The PDK used here is ASAP7 with modified .lib files: the timing, capacitance and power values were changed, while the .lef, .gds and wire RC files are unchanged. All results below are for the modified .lib, and differ from what the original PDK gives.

<file path="src/rtl/aap_decode_pkg.sv">
// aap_decode_pkg: shared constants and types for the AAP decode stage.
//   - Class codes (AAP_CLASS_*), field widths, skid-buffer state encodings
//     (DEC_EMPTY / DEC_ONE / DEC_TWO) and the decoded bundle layout.
//   - imm_extend(): widens the raw immediate to 16 bits, sign-extending
//     for branches and zero-extending otherwise.
package aap_decode_pkg;

    localparam int AAP_INSTR_W  = 32;
    localparam int AAP_PC_W     = 24;
    localparam int AAP_OPCODE_W = 8;
    localparam int AAP_REG_W    = 6;
    localparam int AAP_IMM_W    = 16;

    typedef enum logic [1:0] {
        AAP_CLASS_ALU    = 2'd0,
        AAP_CLASS_LDST   = 2'd1,
        AAP_CLASS_BRANCH = 2'd2,
        AAP_CLASS_MISC   = 2'd3
    } aap_class_e;

    typedef enum logic [1:0] {
        DEC_EMPTY = 2'd0,
        DEC_ONE   = 2'd1,
        DEC_TWO   = 2'd2
    } dec_state_e;

    typedef struct packed {
        logic [AAP_PC_W-1:0]     pc;
        logic                    is_long;
        logic [1:0]              cls;
        logic [AAP_OPCODE_W-1:0] opcode;
        logic [AAP_REG_W-1:0]    rd;
        logic [AAP_REG_W-1:0]    ra;
        logic [AAP_REG_W-1:0]    rb;
        logic [AAP_IMM_W-1:0]    imm;
        logic                    illegal;
    } aap_bundle_t;

    // Short immediates are 3 bits wide, long ones 8 bits; the sign bit
    // therefore sits at raw[2] or raw[7].
    function automatic logic [AAP_IMM_W-1:0] imm_extend(input logic [7:0] raw,
                                                        input logic       is_long,
                                                        input logic       sign_en);
        logic [AAP_IMM_W-1:0] ext;
        ext = {8'd0, raw};
        if (sign_en) begin
            if (is_long) begin
                ext = {{8{raw[7]}}, raw};
            end else begin
                ext = {{13{raw[2]}}, raw[2:0]};
            end
        end else begin
            ext = {8'd0, raw};
        end
        return ext;
    endfunction

endpackage

</file>
<file path="src/rtl/aap_decode_fields.sv">
// aap_decode_fields: purely combinational instruction -> decoded bundle.
//   instr  in  32 : fetched word, first halfword in [31:16]
//   pc     in  24 : PC of the first halfword
//   bundle out    : decoded fields (aap_bundle_t)
// Optional build macro AAP_DECODE_ILLEGAL_EN enables illegal-encoding
// detection; without it bundle.illegal is always 0.
module aap_decode_fields
    import aap_decode_pkg::*;
(
    input  logic [AAP_INSTR_W-1:0] instr,
    input  logic [AAP_PC_W-1:0]    pc,
    output aap_bundle_t            bundle
);

    logic [7:0] imm_raw_s;

    // Field extraction; the second halfword only contributes for long words.
    always_comb begin
        bundle         = '0;
        imm_raw_s      = 8'd0;
        bundle.pc      = pc;
        bundle.is_long = instr[31];
        bundle.cls     = instr[30:29];
        if (instr[31]) begin
            bundle.opcode = {instr[12:9], instr[28:25]};
            bundle.rd     = {instr[8:6], instr[24:22]};
            bundle.ra     = {instr[5:3], instr[21:19]};
            bundle.rb     = {instr[2:0], instr[18:16]};
            imm_raw_s     = {instr[14:13], instr[2:0], instr[18:16]};
        end else begin
            bundle.opcode = {4'd0, instr[28:25]};
            bundle.rd     = {3'd0, instr[24:22]};
            bundle.ra     = {3'd0, instr[21:19]};
            bundle.rb     = {3'd0, instr[18:16]};
            imm_raw_s     = {5'd0, instr[18:16]};
        end
        bundle.imm = imm_extend(imm_raw_s, instr[31], instr[30:29] == AAP_CLASS_BRANCH);
`ifdef AAP_DECODE_ILLEGAL_EN
        // Bit 15 of a long word would announce a further halfword.
        bundle.illegal = (instr[31] & instr[15]) |
                         ((instr[30:29] == AAP_CLASS_MISC) && (bundle.opcode[7:4] != 4'd0));
`else
        bundle.illegal = 1'b0;
`endif
    end

`ifndef AAP_DECODE_ILLEGAL_EN
    logic unused_bit15_s;
    assign unused_bit15_s = instr[15];
`endif

endmodule

</file>
<file path="src/rtl/aap_decode.sv">
// aap_decode: AAP decode stage with a two-entry skid buffer.
//   clk, rst_n (async active-low)
//   in_valid/in_ready/in_instr/in_pc : from fetch
//   flush                            : drop everything buffered and the
//                                      same-cycle input
//   out_valid/out_ready/out_*        : decoded bundle to execute
// Optional build macro AAP_DECODE_ILLEGAL_EN (see aap_decode_fields).
// in_ready is a register (high unless both entries are full), so out_ready
// never reaches in_ready combinationally.
module aap_decode
    import aap_decode_pkg::*;
(
    input  logic                    clk,
    input  logic                    rst_n,
    input  logic                    in_valid,
    output logic                    in_ready,
    input  logic [AAP_INSTR_W-1:0]  in_instr,
    input  logic [AAP_PC_W-1:0]     in_pc,
    input  logic                    flush,
    output logic                    out_valid,
    input  logic                    out_ready,
    output logic [AAP_PC_W-1:0]     out_pc,
    output logic                    out_long,
    output logic [1:0]              out_class,
    output logic [AAP_OPCODE_W-1:0] out_opcode,
    output logic [AAP_REG_W-1:0]    out_rd,
    output logic [AAP_REG_W-1:0]    out_ra,
    output logic [AAP_REG_W-1:0]    out_rb,
    output logic [AAP_IMM_W-1:0]    out_imm,
    output logic                    out_illegal
);

    dec_state_e  state_r;
    aap_bundle_t out_r;
    aap_bundle_t skid_r;
    logic        out_valid_r;
    logic        in_ready_r;
    aap_bundle_t dec_s;
    logic        accept_s;
    logic        drain_s;

    aap_decode_fields u_fields (
        .instr  (in_instr),
        .pc     (in_pc),
        .bundle (dec_s)
    );

    // Handshake qualifiers for this cycle.
    always_comb begin
        accept_s = in_valid & in_ready_r;
        drain_s  = out_valid_r & out_ready;
    end

    // Skid-buffer FSM: state, entry registers and both valid/ready flags.
    always_ff @(posedge clk or negedge rst_n) begin
        if (!rst_n) begin
            state_r     <= DEC_EMPTY;
            out_r       <= '0;
            skid_r      <= '0;
            out_valid_r <= 1'b0;
            in_ready_r  <= 1'b1;
        end else if (flush) begin
            state_r     <= DEC_EMPTY;
            out_valid_r <= 1'b0;
            in_ready_r  <= 1'b1;
        end else begin
            case (state_r)
                DEC_EMPTY: begin
                    if (accept_s) begin
                        out_r       <= dec_s;
                        out_valid_r <= 1'b1;
                        state_r     <= DEC_ONE;
                    end
                end
                DEC_ONE: begin
                    if (accept_s && !drain_s) begin
                        skid_r     <= dec_s;
                        in_ready_r <= 1'b0;
                        state_r    <= DEC_TWO;
                    end else if (accept_s && drain_s) begin
                        out_r <= dec_s;
                    end else if (drain_s) begin
                        out_valid_r <= 1'b0;
                        state_r     <= DEC_EMPTY;
                    end
                end
                DEC_TWO: begin
                    if (drain_s) begin
                        out_r      <= skid_r;
                        in_ready_r <= 1'b1;
                        state_r    <= DEC_ONE;
                    end
                end
                default: begin
                    state_r     <= DEC_EMPTY;
                    out_valid_r <= 1'b0;
                    in_ready_r  <= 1'b1;
                end
            endcase
        end
    end

    assign in_ready    = in_ready_r;
    assign out_valid   = out_valid_r;
    assign out_pc      = out_r.pc;
    assign out_long    = out_r.is_long;
    assign out_class   = out_r.cls;
    assign out_opcode  = out_r.opcode;
    assign out_rd      = out_r.rd;
    assign out_ra      = out_r.ra;
    assign out_rb      = out_r.rb;
    assign out_imm     = out_r.imm;
    assign out_illegal = out_r.illegal;

endmodule

</file>
<file path="config.mk">
export PLATFORM = asap7
export DESIGN_NAME = aap_decode
export DESIGN_NICKNAME = d
export VERILOG_FILES = /design/src/rtl/aap_decode_pkg.sv /design/src/rtl/aap_decode_fields.sv /design/src/rtl/aap_decode.sv
export SDC_FILE = /design/constraint.sdc
export NUM_CORES = 1
export LEC_CHECK = 0
export CAP_MARGIN = 30
export CORE_MARGIN = 1
export CORE_UTILIZATION = 50
export CORNER = WC
export CTS_BUF_LIST = BUFx8_ASAP7_75t_R
export CTS_CLUSTER_SIZE = 40
export DETAILED_ROUTE_END_ITERATION = 16
export DONT_BUFFER_PORTS = 1
export MAX_ROUTING_LAYER = M5
export PLACE_DENSITY = 0.64
export REMOVE_ABC_BUFFERS = 1
export SLEW_MARGIN = 15
export SYNTH_ARGS = -nofsm -noshare
export SYNTH_HDL_FRONTEND = slang
export SYNTH_SLANG_ARGS = --single-unit
export WC_NLDM_LIB_FILES = /design/modified/asap7sc7p5t_AO_RVT_SS_nldm_211120.lib /design/modified/asap7sc7p5t_INVBUF_RVT_SS_nldm_220122.lib /design/modified/asap7sc7p5t_OA_RVT_SS_nldm_211120.lib /design/modified/asap7sc7p5t_SIMPLE_RVT_SS_nldm_211120.lib /design/modified/asap7sc7p5t_SEQ_RVT_SS_nldm_220123.lib
</file>
<file path="constraint.sdc">
# times in ps, capacitances in fF
create_clock -name clk -period 1815 [get_ports clk]
set_clock_uncertainty 15 [all_clocks]
set_input_delay 181.5 -clock clk [delete_from_list [all_inputs] [get_ports clk]]
set_output_delay 181.5 -clock clk [all_outputs]
set_load 0.5 [all_outputs]
</file>
<file path="asap7_excerpts/config.mk">
# From asap7/config.mk (excerpt)
# A value set with ?= is a default, which the design's own settings replace.
export DONT_USE_CELLS          = *x1p*_ASAP7* *xp*_ASAP7*
export DONT_USE_CELLS          += SDF* ICG*
export IO_PLACER_H             ?= M4
export IO_PLACER_V             ?= M5
export MIN_ROUTING_LAYER       ?= M2
export MIN_CLK_ROUTING_LAYER   ?= M4
export MAX_ROUTING_LAYER       ?= M7
</file>
<file path="asap7_excerpts/tech.lef">
# From asap7/lef/asap7_tech_1x_201209.lef (excerpt)
LAYER M1
  TYPE ROUTING ;
  DIRECTION VERTICAL ;
  PITCH 0.036 ;
  WIDTH 0.018 ;
END M1
LAYER M2
  TYPE ROUTING ;
  DIRECTION HORIZONTAL ;
  WIDTH 0.018 ;
  PITCH 0.045 0.036 ;
END M2
LAYER M3
  TYPE ROUTING ;
  DIRECTION VERTICAL ;
  PITCH 0.036 ;
  WIDTH 0.018 ;
END M3
LAYER M4
  TYPE ROUTING ;
  DIRECTION HORIZONTAL ;
  PITCH 0.048 ;
  WIDTH 0.024 ;
END M4
LAYER M5
  TYPE ROUTING ;
  DIRECTION VERTICAL ;
  PITCH 0.048 ;
  WIDTH 0.024 ;
END M5
LAYER M6
  TYPE ROUTING ;
  DIRECTION HORIZONTAL ;
  PITCH 0.064 ;
  WIDTH 0.032 ;
END M6
LAYER M7
  TYPE ROUTING ;
  DIRECTION VERTICAL ;
  PITCH 0.064 ;
  WIDTH 0.032 ;
  TYPE ROUTING ;
  DIRECTION VERTICAL ;
END M7
# From asap7/lef/asap7sc7p5t_28_R_1x_220121a.lef (excerpt)
SITE asap7sc7p5t
  CLASS CORE ;
  SIZE 0.054 BY 0.270 ;
END asap7sc7p5t
</file>
<file path="asap7_excerpts/setRC.tcl">
# From asap7/setRC.tcl (excerpt)
# Resistance in kohm and capacitance in fF, per um of wire. Final timing uses extracted values instead.
set_layer_rc -layer M2 -resistance 4.62311E-02 -capacitance 1.84542E-01
set_layer_rc -layer M3 -resistance 3.63251E-02 -capacitance 1.53955E-01
set_layer_rc -layer M4 -resistance 2.03083E-02 -capacitance 1.89434E-01
set_layer_rc -layer M5 -resistance 1.93005E-02 -capacitance 1.71593E-01
set_layer_rc -layer M6 -resistance 1.18619E-02 -capacitance 1.76146E-01
set_layer_rc -layer M7 -resistance 1.25311E-02 -capacitance 1.47030E-01
set_wire_rc -signal -resistance 3.23151E-02 -capacitance 1.73323E-01
set_wire_rc -clock -resistance 5.13971E-02 -capacitance 1.44549E-01
</file>
<file path="asap7_excerpts/modified/cells.lib">
/* modified .lib (not the original values) */
/* An excerpt, not the whole library; the values are the modified ones that the flow read. It holds,
   for a selection of cell families, the type with the most instances after synthesis (run 1). It
   also covers part of the worst setup path after synthesis (run 1). Some of that path's arcs have
   their delay table, with only the index points near the path's slews and loads. The other tables
   are samples, cut to their first index points. All files have the units and conditions of the
   first. Other cells, attributes and tables are omitted. */
/* /design/modified/asap7sc7p5t_AO_RVT_SS_nldm_211120.lib (modified) */
library (asap7sc7p5t_AO_RVT_SS_nldm_211120) {
  delay_model : table_lookup;
  capacitive_load_unit (1,ff);
  leakage_power_unit : "1pW";
  time_unit : "1ps";
  voltage_unit : "1V";
  nom_voltage : 0.63;
  lu_table_template (delay_template_7x7_x1) {
    variable_1 : input_net_transition;
    variable_2 : total_output_net_capacitance;
  }
  power_lut_template (power_template_7x7_x1) {
    variable_1 : input_transition_time;
    variable_2 : total_output_net_capacitance;
  }
  cell (AO21x1_ASAP7_75t_R) {
    area : 0.08748;
    leakage_power () {
      value : 1723.22;
    }
    pin (Y) {
      direction : output;
      function : "(A1 * A2) + (B)";
      max_capacitance : 46.08;
      timing () {
        related_pin : "A2";
        timing_sense : positive_unate;
        timing_type : combinational;
        cell_fall (delay_template_7x7_x1) {
          index_1 ("20, 40");
          index_2 ("0.72, 1.44, 2.88");
          values ( \
            "50.3602, 57.4055, 69.5807", \
            "59.2164, 66.1684, 78.3754" \
          );
        }
      }
      internal_power () {
        related_pin : "B";
        when : "(!A1 * !A2)";
        rise_power (power_template_7x7_x1) {
          index_1 ("5, 10");
          index_2 ("0.72, 1.44");
          values ( \
            "0.075962, 0.0784539", \
            "0.0737616, 0.07635" \
          );
        }
      }
    }
    pin (A1) {
      direction : input;
      capacitance : 0.663713;
    }
    pin (A2) {
      direction : input;
      capacitance : 0.681445;
    }
    pin (B) {
      direction : input;
      capacitance : 0.682592;
    }
  }
}
/* /design/modified/asap7sc7p5t_INVBUF_RVT_SS_nldm_220122.lib (modified) */
library (asap7sc7p5t_INVBUF_RVT_SS_nldm_211120) {
  lu_table_template (delay_template_7x7_x1) {
    variable_1 : input_net_transition;
    variable_2 : total_output_net_capacitance;
  }
  cell (BUFx2_ASAP7_75t_R) {
    area : 0.0729;
    leakage_power () {
      value : 1225.84;
    }
    pin (Y) {
      direction : output;
      function : "A";
      max_capacitance : 92.16;
    }
    pin (A) {
      direction : input;
      capacitance : 0.552085;
    }
  }
  cell (BUFx4f_ASAP7_75t_R) {
    area : 0.11664;
    pin (Y) {
      direction : output;
      function : "A";
      max_capacitance : 184.32;
      timing () {
        related_pin : "A";
        timing_sense : positive_unate;
        timing_type : combinational;
        cell_rise (delay_template_7x7_x1) {
          index_1 ("40, 80, 160");
          index_2 ("5.76, 11.52");
          values ( \
            "77.7097, 95.9934", \
            "96.2569, 114.816", \
            "122.496, 141.385" \
          );
        }
      }
    }
    pin (A) {
      direction : input;
      capacitance : 1.03399;
    }
  }
  cell (BUFx6f_ASAP7_75t_R) {
    area : 0.1458;
    pin (Y) {
      direction : output;
      function : "A";
      max_capacitance : 184.32;
      timing () {
        related_pin : "A";
        timing_sense : positive_unate;
        timing_type : combinational;
        cell_rise (delay_template_7x7_x1) {
          index_1 ("40, 80, 160");
          index_2 ("2.88, 5.76, 11.52");
          values ( \
            "62.4175, 69.5462, 82.457", \
            "80.1497, 87.6499, 100.744", \
            "105.149, 113.26, 126.751" \
          );
        }
      }
    }
    pin (A) {
      direction : input;
      capacitance : 1.21997;
    }
  }
  cell (INVx1_ASAP7_75t_R) {
    area : 0.04374;
    leakage_power () {
      value : 410.152;
    }
    pin (Y) {
      direction : output;
      function : "!A";
      max_capacitance : 46.08;
      timing () {
        related_pin : "A";
        timing_sense : negative_unate;
        timing_type : combinational;
        cell_rise (delay_template_7x7_x1) {
          index_1 ("5, 10, 20");
          index_2 ("0.72, 1.44, 2.88");
          values ( \
            "10.9296, 16.0856, 26.2666", \
            "12.8761, 18.0676, 28.2602", \
            "16.731, 22.0317, 32.2472" \
          );
        }
      }
    }
    pin (A) {
      direction : input;
      capacitance : 0.607704;
    }
  }
}
/* /design/modified/asap7sc7p5t_OA_RVT_SS_nldm_211120.lib (modified) */
library (asap7sc7p5t_OA_RVT_SS_nldm_211120) {
  lu_table_template (delay_template_7x7_x1) {
    variable_1 : input_net_transition;
    variable_2 : total_output_net_capacitance;
  }
  cell (OA21x2_ASAP7_75t_R) {
    area : 0.10206;
    leakage_power () {
      value : 1722.02;
    }
    pin (Y) {
      direction : output;
      function : "(A1 * B) + (A2 * B)";
      max_capacitance : 92.16;
      timing () {
        related_pin : "A1";
        timing_sense : positive_unate;
        timing_type : combinational;
        cell_rise (delay_template_7x7_x1) {
          index_1 ("20, 40, 80");
          index_2 ("1.44, 2.88");
          values ( \
            "43.9759, 51.204", \
            "52.1526, 59.3554", \
            "65.1435, 72.4861" \
          );
        }
      }
    }
    pin (A1) {
      direction : input;
      capacitance : 0.697687;
    }
    pin (A2) {
      direction : input;
      capacitance : 0.738377;
    }
    pin (B) {
      direction : input;
      capacitance : 0.722987;
    }
  }
}
/* /design/modified/asap7sc7p5t_SIMPLE_RVT_SS_nldm_211120.lib (modified) */
library (asap7sc7p5t_SIMPLE_RVT_SS_nldm_211120) {
  lu_table_template (delay_template_7x7_x1) {
    variable_1 : input_net_transition;
    variable_2 : total_output_net_capacitance;
  }
  power_lut_template (power_template_7x7_x1) {
    variable_1 : input_transition_time;
    variable_2 : total_output_net_capacitance;
  }
  cell (AND3x1_ASAP7_75t_R) {
    area : 0.08748;
    leakage_power () {
      value : 1311.79;
    }
    pin (Y) {
      direction : output;
      function : "(A * B * C)";
      max_capacitance : 46.08;
      timing () {
        related_pin : "A";
        timing_sense : positive_unate;
        timing_type : combinational;
        cell_rise (delay_template_7x7_x1) {
          index_1 ("5, 10, 20");
          index_2 ("0.72, 1.44");
          values ( \
            "46.6027, 55.0804", \
            "48.3618, 56.7896", \
            "52.3941, 60.8466" \
          );
        }
      }
      internal_power () {
        related_pin : "C";
        rise_power (power_template_7x7_x1) {
          index_1 ("5, 10, 20");
          index_2 ("0.72, 1.44");
          values ( \
            "0.0621937, 0.0645048", \
            "0.0607094, 0.0629692", \
            "0.0586419, 0.0607586" \
          );
        }
      }
    }
    pin (A) {
      direction : input;
      capacitance : 0.740702;
    }
    pin (B) {
      direction : input;
      capacitance : 0.69003;
    }
    pin (C) {
      direction : input;
      capacitance : 0.688963;
    }
  }
  cell (NAND2x1_ASAP7_75t_R) {
    area : 0.08748;
    leakage_power () {
      value : 1111.69;
    }
    pin (Y) {
      direction : output;
      function : "(!A) + (!B)";
      max_capacitance : 46.08;
      timing () {
        related_pin : "A";
        timing_sense : negative_unate;
        timing_type : combinational;
        cell_rise (delay_template_7x7_x1) {
          index_1 ("5, 10, 20");
          index_2 ("0.72, 1.44, 2.88");
          values ( \
            "22.6443, 29.8245, 43.8824", \
            "25.1316, 32.3734, 46.4896", \
            "30.4833, 37.6812, 51.7978" \
          );
        }
      }
    }
    pin (A) {
      direction : input;
      capacitance : 1.23936;
    }
    pin (B) {
      direction : input;
      capacitance : 1.23875;
    }
  }
  cell (NOR2x1_ASAP7_75t_R) {
    area : 0.08748;
    leakage_power () {
      value : 1000.87;
    }
    pin (Y) {
      direction : output;
      function : "(!A * !B)";
      max_capacitance : 46.08;
      timing () {
        related_pin : "A";
        timing_sense : negative_unate;
        timing_type : combinational;
        cell_rise (delay_template_7x7_x1) {
          index_1 ("5, 10, 20");
          index_2 ("0.72, 1.44");
          values ( \
            "21.8932, 29.1938", \
            "24.4556, 31.8104", \
            "28.8915, 36.3012" \
          );
        }
      }
    }
    pin (A) {
      direction : input;
      capacitance : 1.13765;
    }
    pin (B) {
      direction : input;
      capacitance : 1.15634;
    }
  }
  cell (OR3x1_ASAP7_75t_R) {
    area : 0.08748;
    leakage_power () {
      value : 636.922;
    }
    pin (Y) {
      direction : output;
      function : "(A) + (B) + (C)";
      max_capacitance : 46.08;
      timing () {
        related_pin : "A";
        timing_sense : positive_unate;
        timing_type : combinational;
        cell_rise (delay_template_7x7_x1) {
          index_1 ("5, 10");
          index_2 ("0.72, 1.44");
          values ( \
            "20.5984, 25.8166", \
            "22.4657, 27.7097" \
          );
        }
      }
    }
    pin (A) {
      direction : input;
      capacitance : 0.637048;
    }
    pin (B) {
      direction : input;
      capacitance : 0.592647;
    }
    pin (C) {
      direction : input;
      capacitance : 0.593252;
    }
  }
  cell (TIEHIx1_ASAP7_75t_R) {
    area : 0.04374;
    leakage_power () {
      value : 0.891531;
    }
    pin (H) {
      direction : output;
      function : "1";
    }
  }
}
/* /design/modified/asap7sc7p5t_SEQ_RVT_SS_nldm_220123.lib (modified) */
library (asap7sc7p5t_SEQ_RVT_SS_nldm_220123) {
  lu_table_template (delay_template_7x7) {
    variable_1 : input_net_transition;
    variable_2 : total_output_net_capacitance;
  }
  power_lut_template (passive_power_template_7x1) {
    variable_1 : input_transition_time;
  }
  cell (DFFASRHQNx1_ASAP7_75t_R) {
    area : 0.37908;
    leakage_power () {
      value : 2442.68;
    }
    pin (QN) {
      direction : output;
      function : "IQN";
      max_capacitance : 46.08;
      timing () {
        related_pin : "CLK";
        timing_sense : non_unate;
        timing_type : rising_edge;
        cell_rise (delay_template_7x7) {
          index_1 ("5, 10, 20");
          index_2 ("0.72, 1.44");
          values ( \
            "82.9522, 91.8961", \
            "84.9784, 93.9385", \
            "89.0685, 98.0372" \
          );
        }
      }
    }
    pin (CLK) {
      direction : input;
      capacitance : 0.507759;
      internal_power () {
        when : "(!D * !RESETN * !SETN * !QN)";
        rise_power (passive_power_template_7x1) {
          index_1 ("5, 10");
          values ( \
            "0.203777, 0.202268" \
          );
        }
      }
    }
    pin (D) {
      direction : input;
      capacitance : 0.617539;
    }
    pin (RESETN) {
      direction : input;
      capacitance : 0.823709;
    }
    pin (SETN) {
      direction : input;
      capacitance : 1.2009;
    }
    ff (IQN,IQNN) {
      clear : "!SETN";
      clocked_on : "CLK";
      next_state : "!D";
      preset : "!RESETN";
    }
  }
}
</file>
# results with the modified .lib
; The excerpt's cells in the synthesized netlist (run 1)
[synth_cell_usage]
columns = lib_cell, count, area_um2
row1 = DFFASRHQNx1, 122, 46.248
row2 = INVx1, 113, 4.943
row3 = AO21x1, 101, 8.835
row4 = AND3x1, 85, 7.436
row5 = OA21x2, 64, 6.532
row6 = BUFx2, 54, 3.937
row7 = BUFx6f, 12, 1.750
row8 = BUFx4f, 8, 0.933
row9 = NAND2x1, 8, 0.700
row10 = OR3x1, 3, 0.262
row11 = NOR2x1, 1, 0.087
row12 = TIEHIx1, 1, 0.044
row13 = types not in the excerpt (19), 131, 22.118
row14 = all cells, 703, 103.824

; Worst setup path after synthesis (run 1), arc by arc
; Ideal clock, no wire load.
[synth_launch]
path_kind = input-to-reg
port_arrival_ps = 181.5
[synth_path_arcs]
columns = lib_cell, pins, edges, in_slew_ps, fanout, load_fF, arc_delay_ps
row1 = BUFx6f, A to Y, fall to fall, 0.0, 6, 5.56, 47.3
row2 = AO21x1, A2 to Y, fall to fall, 31.9, 1, 0.64, 54.8
row3 = BUFx3, A to Y, fall to fall, 24.6, 7, 4.64, 73.6
row4 = AOI21x1, A1 to Y, fall to rise, 43.9, 5, 3.43, 63.8
row5 = BUFx6f, A to Y, rise to rise, 100.4, 10, 7.67, 98.6
row6 = BUFx4f, A to Y, rise to rise, 51.9, 10, 6.91, 86.9
row7 = OA21x2, A1 to Y, rise to rise, 59.7, 1, 0.62, 54.4
[synth_capture]
arrival_time_ps = 660.8
required_ps = 1760.8
slack_ps = 1100.0

# results with the modified .lib
==> impl_metrics.toml, run 1 <==
[clock_tree]
ctsRootBufferMaster = "BUFx8"
clk_pin_slew_ps = 49
cts_made_buffers = 17
clock_latency_ps = 194
cts.path.max_buffers = 2
cts_tree = "done"
clkSinkCount = 122
htreeDepth = 4

[yosys]
yosys.area.top_type = "DFFASRHQNx1"
synth_area_leaders = "DFFASRHQNx1, AO211x2, AO21x1"
synthFlopType = "DFFASRHQNx1"
ys_ff_latch = 122
syn_area_um2 = 104
synthDistinctLibCells = 31
synth_cells = 703
synth_top_cell_area_share = 0.445
ys_async_sr_fraction = 1.00
ys.warnings.count = 1
seq_area_frac_synth = 0.445
syn_area_per_cell_um2 = 0.148

[job]
drv_cap = 0

[detailed_routing]
ant_nets = 0
wl_per_cell_um = 2.36
vias_per_cell = 7.49
num_vias = 7076
drt-m2-wl_um = 808
drc_errors = 0
first_pass_iters = 4
drt_iter0_drc = 162
drt_wl_total_um = 2230
m4_length_um = 249
routed-wl-m3_um = 1070

[worst_setup_path]
end_kind = "flop"
r2r_cells = 8
start_kind = "flop"
r2r-start = "state_r[1]"
rr_endpoint = "out_opcode[4]"
crit_type = "flop to flop"
cp-startpoint = "state_r[1]"
critPathArrivalTime_ps = 1316
reg2reg_slack_ps = 670
crit_path_top_delay_cell = "BUFx2"
max_stage_delay_ps = 187
required_ps = 1986
path_cells = "BUFx2, AND4x2, BUFx10, BUFx24, AOI21x1, BUFx3, BUFx6f, OA21x2"
cp_max_fo = 34

[timing]
tightest_slew_ps = 278
fin_setup_tns_ps = 0
slew_violations = 0
rsz0062_at_grt = "false"
setup_violations = 0
relSlewSlack = 0.130
fmax_mhz = 873
hold_viol_final = 0
finalCritPeriodShare = 0.631
hold_slack_ps = 10.4
min_period_ps = 1145

[global_routing]
grt_pass1_vias = 6359
overflow = 0
grtUsageTotal = 0.131
grt_pass1_wl_um = 3390
grt_max_degree = 123

[min_path]
hold_path_depth = 2
hold_end = "skid_r[40]"
min_path_type = "primary input to flop"
min_from = "in_instr[10]"

[place]
gp_congestion = 0.565
dpl.hpwl_um = 1370
place_area_um2 = 108
portBuffers = 0

[pwr]
power_density_mw_per_mm2 = 2230
intPower_mw = 0.160
vdd_drop_max_mv = 0.643
p_seq_frac = 0.432
net-switching-power_mw = 0.0999
comb_power_share = 0.397
p_leak_nw = 837
clkPwrFrac = 0.171
p_total_mw = 0.261
netSwitchingFraction = 0.382

[floorplanning]
die_x_um = 16.4
ios = 133
initial_core_util = 0.505
coreArea_um2 = 206
die_y_um = 16.4
dieArea_um2 = 269
num_rows = 53

[status]
status = "completed"

[finish]
design_area_um2 = 117
areaGrowthSynthToFinish_pct = 12.5
n_antenna_cell = 0
nets = 888
drive_above_1_share = 0.280
final_core_util = 0.568
kinds of logic after synthesis:
family                 Yosys count  synth area share
AO/OA/AOI/OAI                  263             0.327
AND/OR/NAND/NOR                123             0.109
buffers and inverters          193             0.117
other                            2          0.000843
flip-flops                     122             0.445
Yosys cell counts (10+ instances only):
library cell	number
AOI21x1	19
AO211x2	59
OA211x2	10
INVx1	113
BUFx2	54
BUFx6f	12
AND4x1	16
AND3x1	85
DFFASRHQNx1	122
OA21x2	64
AO21x1	101
critical path, delay by kind of cell (launching register included):
family | cells | cell delay, ps
buffers and inverters | 5 | 674
AND/OR/NAND/NOR | 1 | 151
AO/OA/AOI/OAI | 2 | 102
flip-flops | 1 | 185
cells in the final DEF, fill, tap and decap left out, types with 2 or more instances in the layout:
| cell | n |
|---|---|
| INVx4 | 3 |
| BUFx6f | 8 |
| OA211x2 | 10 |
| OAI21x1 | 2 |
| DFFASRHQNx1 | 122 |
| OA21x2 | 64 |
| AND3x1 | 85 |
| BUFx16f | 2 |
| BUFx3 | 6 |
| INVx1 | 117 |
| BUFx8 | 18 |
| TIEHIx1 | 122 |
| BUFx2 | 29 |
| AND2x2 | 4 |
| BUFx12f | 2 |
| BUFx24 | 3 |
| NAND2x1 | 8 |
| AO21x1 | 100 |
| AO211x2 | 59 |
| BUFx5 | 4 |
| BUFx4f | 5 |
| AOI22x1 | 6 |
| INVx3 | 8 |
| OR3x1 | 3 |
| AOI21x1 | 19 |
| AND4x1 | 16 |
| OR4x1 | 2 |
worst max-delay path by stage:
stage / cells after the start / endpoint
finish: 8 / out_opcode[4]
global route: 8 / out_opcode[4]
CTS: 6 / out_pc[11]
detailed placement: 6 / out_opcode[5]
global placement: 6 / out_ra[5]
floorplan: 3 / out_class[0]
sequential cells by signal, indices dropped and copies added, names as in the netlist:
name        cells
out_valid       1
out_class       2
out_rb          6
out_pc         24
in_ready        1
out_long        1
out_rd          6
out_opcode      8
state_r         2
out_imm         6
skid_r         59
out_ra          6
stage by stage:
step / instances / worst slack (ps)
after global placement: 872 / 755
after CTS: 913 / 739
after global routing: 945 / 647
after floorplan: 747 / -832
after detailed placement: 880 / 751
final: 945 / 670
metal layers:
metal | vias to the layer above | global-route usage | share of wire
M7 | - | - | 0
M6 | 0 | - | 0
M5 | 0 | 0.0325 | 0.047
M4 | 96 | 0.0365 | 0.11
M3 | 524 | 0.197 | 0.48
M2 | 3936 | 0.228 | 0.36
M1 | 2520 | - | -
what timing repair did:
| action | CTS | global route |
|---|---|---|
| setup buffers | 0 | 0 |
| hold endpoints to repair | 125 | 50 |
| hold buffers | 2 | 20 |
power by group through the flow:
stage | Combinational [mW] | Clock (mW) | Sequential, mW
finish | 0.104 | 0.0447 | 0.113
global route | 0.110 | 0.0471 | 0.114
detailed placement | 0.100 | 0 | 0.115
floorplan | 0.0869 | 0 | 0.115
CTS | 0.102 | 0.0452 | 0.113
global placement | 0.0979 | 0 | 0.115
layout make-up:
| type | instances | area [um2] |
|---|---|---|
| fillers | 1031 | 88.7 |
| flip-flops and latches | 122 | 46.2 |
| multi-input cells | 386 | 45.3 |
| repair buffers | 61 | 7.64 |
| tie cells | 123 | 5.38 |
| inverters | 116 | 5.15 |
| clock buffers | 18 | 3.15 |
| well taps | 106 | 3.09 |
| clock inverters | 13 | 0.875 |
Note: power is estimated with default switching activity, not from simulation.
==> run 2: changes to the inputs <==
- clock period: 1815 -> 1170 ps (I/O delays scaled with it)
# results with the modified .lib
==> run 2 against run 1 <==
Sequential power rose by 55%. Die area did not move. Non-clock buffer count is 81 higher. Setup slack worse by 490 ps. Critical path depth is 3 lower. Wire length is 0.85% higher. Utilization rose by 2.6 points. Sequential cell count is the same. Critical endpoint is now out_pc[3]. Highest routed layer unchanged.
==> impl_metrics.toml, run 2 (same netlist as run 1, synthesis figures left out) <==
[status]
status = "completed"

[floorplanning]
num_rows = 53
initial_core_util = 0.505
die_x_um = 16.4
dieArea_um2 = 269
ios = 133
coreArea_um2 = 206
die_y_um = 16.4

[clock_tree]
clkSinkCount = 122
cts_made_buffers = 17
cts_post_setup_buffers_inserted = 0
htreeDepth = 4
clock_latency_ps = 196
cts_tree = "done"
cts.path.max_buffers = 2
clk_pin_slew_ps = 49
ctsRootBufferMaster = "BUFx8"

[global_routing]
grt_max_degree = 123
grtUsageTotal = 0.132
grt_pass1_vias = 6851
overflow = 0
grt_pass1_wl_um = 3480

[detailed_routing]
drt_iter0_drc = 163
drt-m2-wl_um = 814
m4_length_um = 248
vias_per_cell = 7.22
routed-wl-m3_um = 1110
drt_wl_total_um = 2250
drc_errors = 0
ant_nets = 0
num_vias = 7414
wl_per_cell_um = 2.19
highest_layer = "M5"
first_pass_iters = 3

[worst_setup_path]
start_kind = "flop"
required_ps = 1315
crit_path_top_delay_cell = "BUFx10"
end_kind = "flop"
crit_type = "flop to flop"
path_cells = "INVx3, AND5x2, BUFx10, AO211x2, OA21x2"
max_stage_delay_ps = 221
cp_max_fo = 43
critPathArrivalTime_ps = 1136

[timing]
slew_violations = 0
setup_violations = 0
rsz0062_at_grt = "false"
finalCritPeriodShare = 0.847
tightest_slew_ps = 263
hold_viol_final = 0
hold_slack_ps = 9.57
relSlewSlack = 0.179
min_period_ps = 991
fmax_mhz = 1010

[finish]
nets = 969
fillers = 1047
regMostFlops = "skid_r"
areaGrowthSynthToFinish_pct = 17.7
largest_reg_flops = 59
n_antenna_cell = 0
drive_above_1_share = 0.346
final_cell_mix = "DFFASRHQNx1, TIEHIx1, BUFx2"

[pwr]
comb_power_share = 0.400
net-switching-power_mw = 0.160
p_leak_nw = 879
p_seq_frac = 0.423
p_total_mw = 0.413
netSwitchingFraction = 0.387
clkPwrFrac = 0.177
vdd_drop_max_mv = 1.06
intPower_mw = 0.252
power_density_mw_per_mm2 = 3380

[place]
gp_congestion = 0.579
dpl.hpwl_um = 1350
portBuffers = 0

[min_path]
min_path_type = "primary input to flop"

[job]
drv_cap = 0
[run 2: cell count changes in the layout (fill, tap and decap cells not counted), moves of 2 or more]
cell | before | now
BUFx2 | 29 | 117
BUFx4f | 5 | 1
INVx4 | 3 | 6
BUFx12f | 2 | 0
INVx1 | 117 | 115
INVx3 | 8 | 6
[run 2: per-stage QoR]
stage                     TNS, ps  area, um2  cells  worst slack, ps  utilization
after global routing            0        122   1027              158        0.594
final                           0        122   1027              179        0.594
after detailed placement        0        108    875              196        0.524
after CTS                       0        119   1003              158        0.580
after floorplan           -125258        102    747            -1477            -
after global placement          0        107    871              157        0.521
[run 2: repair_timing]
| action | CTS | global route |
|---|---|---|
| endpoints found under the hold margin | 224 | 47 |
| hold buffers | 96 | 18 |
| setup endpoints to repair | 0 | 0 |
[run 2: area by class of cell]
class | count | area, um2 | area share
clock buffers | 18 | 3.15 | 0.0258
inverters | 116 | 5.15 | 0.0421
clock inverters | 14 | 1.33 | 0.0109
tie cells | 123 | 5.38 | 0.0440
flip-flops and latches | 122 | 46.2 | 0.379
well taps | 106 | 3.09 | 0.0253
repair buffers | 142 | 12.5 | 0.102
multi-input cells | 386 | 45.3 | 0.371
[run 2: per-layer routing]
metal / vias up / GRT usage
M7: - / -
M6: 0 / -
M5: 0 / 0.0268
M4: 94 / 0.0319
M3: 528 / 0.205
M2: 4109 / 0.234
M1: 2683 / -
[run 2: power by group through the flow]
stage | combinational, mW | clock, mW | sequential [mW]
floorplan | 0.135 | 0 | 0.178
global placement | 0.152 | 0 | 0.178
detailed placement | 0.154 | 0 | 0.178
CTS | 0.164 | 0.0739 | 0.175
global route | 0.174 | 0.0775 | 0.177
finish | 0.165 | 0.0731 | 0.175
[run 2: worst paths after layout]
check | cells after the start | slack, ps | start | end
worst max-delay path | 5 | 179 | state_r[1] | out_pc[3]
worst min register to register | 1 | 98 | skid_r[44] | skid_r[44]
min in group asynchronous | 3 | 54 | rst_n | out_imm[3]
worst max register to register | 5 | 179 | state_r[1] | out_pc[3]
worst min-delay path | 3 | 10 | in_instr[22] | skid_r[29]
max in group asynchronous | 3 | 981 | rst_n | in_ready
[run 2: worst max-delay path, delay by kind of cell, from the launching register on]
kind / cells / cell delay, ps
AO/OA/AOI/OAI: 2 / 168
flip-flops: 1 / 187
buffers and inverters: 2 / 345
AND/OR/NAND/NOR: 1 / 214
==> run 3: changes to the inputs <==
- ABC_AREA: default -> 1
- PLACE_DENSITY: 0.64 -> 0.66
- clock period: 1170 -> 843 ps (I/O delays scaled with it)
# results with the modified .lib
==> run 3 against run 2 <==
Count of clock-buffer cells in the layout increased by 2. Combinational power rose by 81%. Synthesized cell count fell by 4.7%. Area after synthesis is 6.7% lower. Via count is 4.1% lower. Setup slack got worse by 160 ps. Wire length down 9.4%. Total power rose by 59%.
==> impl_metrics.toml, run 3 <==
[finish]
fillers = 962
regMostFlops = "skid_r"
area.sequential_um2 = 46.2
final_core_util = 0.643
final_cell_mix = "BUFx2, OAI21x1, DFFASRHQNx1, TIEHIx1, NAND2x1"
areaGrowthSynthToFinish_pct = 26.9
largest_reg_flops = 59
nets = 1037
n_antenna_cell = 0
drive_above_1_share = 0.308
final_common_cell = "BUFx2"
multi_input_area_um2 = 41.5

[floorplanning]
die_x_um = 15.9
dieArea_um2 = 253
initial_core_util = 0.507
num_rows = 51
coreArea_um2 = 191
ios = 133
die_y_um = 15.9

[yosys]
ys_ff_latch = 122
seq_area_frac_synth = 0.477
synth_common_cells = "OAI21x1, DFFASRHQNx1, NAND2x1, INVx1, OA21x2"
synthDistinctLibCells = 26
syn_area_um2 = 96.9
synth_comb_area_leader = "compound AO/OA/AOI/OAI gates"
ys_async_sr_fraction = 1.00
yosysMostFrequentCell = "OAI21x1"
ys.warnings.count = 1
syn_area_per_cell_um2 = 0.145
synth-compound-area-share = 0.291
synth-xor-area-share = 0
yosys.area.top_type = "DFFASRHQNx1"
synth_cells = 670
synthFlopType = "DFFASRHQNx1"
synth_area_leaders = "DFFASRHQNx1, OAI21x1, NAND2x1"
synth_fa_ha_area_frac = 0
yosys.area_share.simple = 0.138
synth_top_cell_area_share = 0.477

[min_path]
min_path_type = "primary input to flop"
min_from = "in_pc[7]"
hold_end = "out_pc[7]"
hold_path_depth = 4

[pwr]
clkPwrFrac = 0.150
intPower_mw = 0.344
p_leak_nw = 797
netSwitchingFraction = 0.474
net-switching-power_mw = 0.311
p_seq_frac = 0.395
comb_power_share = 0.455
power_density_mw_per_mm2 = 5340
vdd_drop_max_mv = 1.85

[clock_tree]
cts_post_setup_buffers_inserted = 0
htreeDepth = 4
clk_pin_slew_ps = 47
clock_latency_ps = 196
cts_tree = "done"
ctsRootBufferMaster = "BUFx8"
cts.path.max_buffers = 2
cts_made_buffers = 17
clkSinkCount = 122

[timing]
fmax_mhz = 1210
hold_viol_final = 0
tightest_slew_ps = 257
setup_violations = 0
finalCritPeriodShare = 0.981
setup_slack_ps = 16.0
min_period_ps = 827
slew_violations = 0
rsz0062_at_grt = "false"
relSlewSlack = 0.198

[worst_setup_path]
reg2reg_slack_ps = 16
r2r-start = "state_r[1]"
critPathArrivalTime_ps = 971
start_kind = "flop"
max_stage_delay_ps = 140
r2r_cells = 9
end_kind = "flop"
crit_path_top_delay_cell = "BUFx6f"
path_cells = "INVx4, NAND2x2, INVx6, BUFx6f, NAND2x1, OAI21x1, BUFx2, OAI21x1, BUFx2"
cp_max_fo = 40
crit_type = "flop to flop"
required_ps = 987
rr_endpoint = "out_pc[5]"

[place]
portBuffers = 0
dp_slack_ps = 110
dpl.hpwl_um = 1280
gp_congestion = 0.595

[detailed_routing]
drc_errors = 0
ant_nets = 0
vias_per_cell = 6.52
drt_wl_total_um = 2040
first_pass_iters = 4
wl_per_cell_um = 1.87
num_vias = 7109
drt_iter0_drc = 139

[status]
status = "completed"

[global_routing]
grt_max_degree = 123
grt_pass1_vias = 6735
grt_pass1_wl_um = 3270
overflow = 0
grtUsageTotal = 0.132

[job]
drv_cap = 0
run 3: changes by cell type in the layout (fill, tap and decap cells not counted), moves of 16 or more:
cell,previous run,this run
AOI21x1,19,2
OA21x2,64,36
OAI21x1,2,178
NOR2x1,1,22
OR3x1,3,19
AND3x1,85,11
AND4x1,16,0
INVx1,115,81
AO21x1,100,35
BUFx2,117,203
AO211x2,59,0
NAND2x1,8,88
run 3: final cells by class:
| class | instances | share of cell area |
|---|---|---|
| Clock buffer | 20 | 0.0285 |
| Clock inverter | 11 | 0.00640 |
| Inverter | 86 | 0.0331 |
| Multi-Input combinational cell | 404 | 0.338 |
| Sequential cell | 122 | 0.376 |
| Tap cell | 102 | 0.0242 |
| Tie cell | 123 | 0.0438 |
| Timing Repair Buffer | 222 | 0.150 |
run 3: routing by layer:
| layer | wire length [um] | track usage |
|---|---|---|
| M2 | 717 | 0.225 |
| M3 | 1010 | 0.203 |
| M4 | 230 | 0.0372 |
| M5 | 75 | 0.0310 |
| M6 | 0 | - |
| M7 | 0 | - |
run 3: power by group through the flow:
stage | combinational [mW] | sequential [mW] | clock, mW
2_1_floorplan | 0.237 | 0.261 | 0
3_3_place_gp | 0.264 | 0.262 | 0
3_5_place_dp | 0.268 | 0.263 | 0
4_1_cts | 0.296 | 0.259 | 0.101
5_1_grt | 0.317 | 0.263 | 0.105
6_report | 0.299 | 0.259 | 0.0987
run 3: worst max path at each step:
stage                    start    endpoint  slack, ps  cells after the start
finish              state_r[1]   out_pc[5]         16                      9
global route        state_r[1]  out_pc[16]          1                      9
CTS                 state_r[0]  out_pc[16]         38                      8
global placement     out_valid   skid_r[6]        121                      6
floorplan           state_r[1]   skid_r[4]       -536                      7
detailed placement  state_r[0]   out_pc[7]        110                      7
run 3: critical path, delay by kind of cell, from the launching register on:
family | cells | cell delay [ps]
DFF | 1 | 136
buffers and inverters | 5 | 409
AOI/OAI and AO/OA | 2 | 60
and+or+nand+nor | 2 | 124
run 3: cells by family (layout without fill, tap and decap cells):
kind of cell / count (synthesis) / in the layout
AND/OR/NAND/NOR: 150 / 150
flip-flops: 122 / 122
other: 2 / 123
buffers and inverters: 142 / 339
AO/OA/AOI/OAI: 254 / 254
run 3: what timing repair did:
item / CTS / global route
hold buffers: 180 / 21
hold endpoints to repair: 244 / 69
setup endpoints to repair: 0 / 0
run 3: per-stage QoR:
step	TNS (ps)	hold slack [ps]	cells	total power, mW	cell area, um2
2_1_floorplan	-39410	22.2	735	0.498	97.0
3_3_place_gp	0	42.6	856	0.526	103
3_5_place_dp	0	42.8	856	0.531	103
4_1_cts	0	-78.3	1067	0.656	120
5_1_grt	0	1.91	1090	0.684	123
6_report	0	5.87	1090	0.657	123
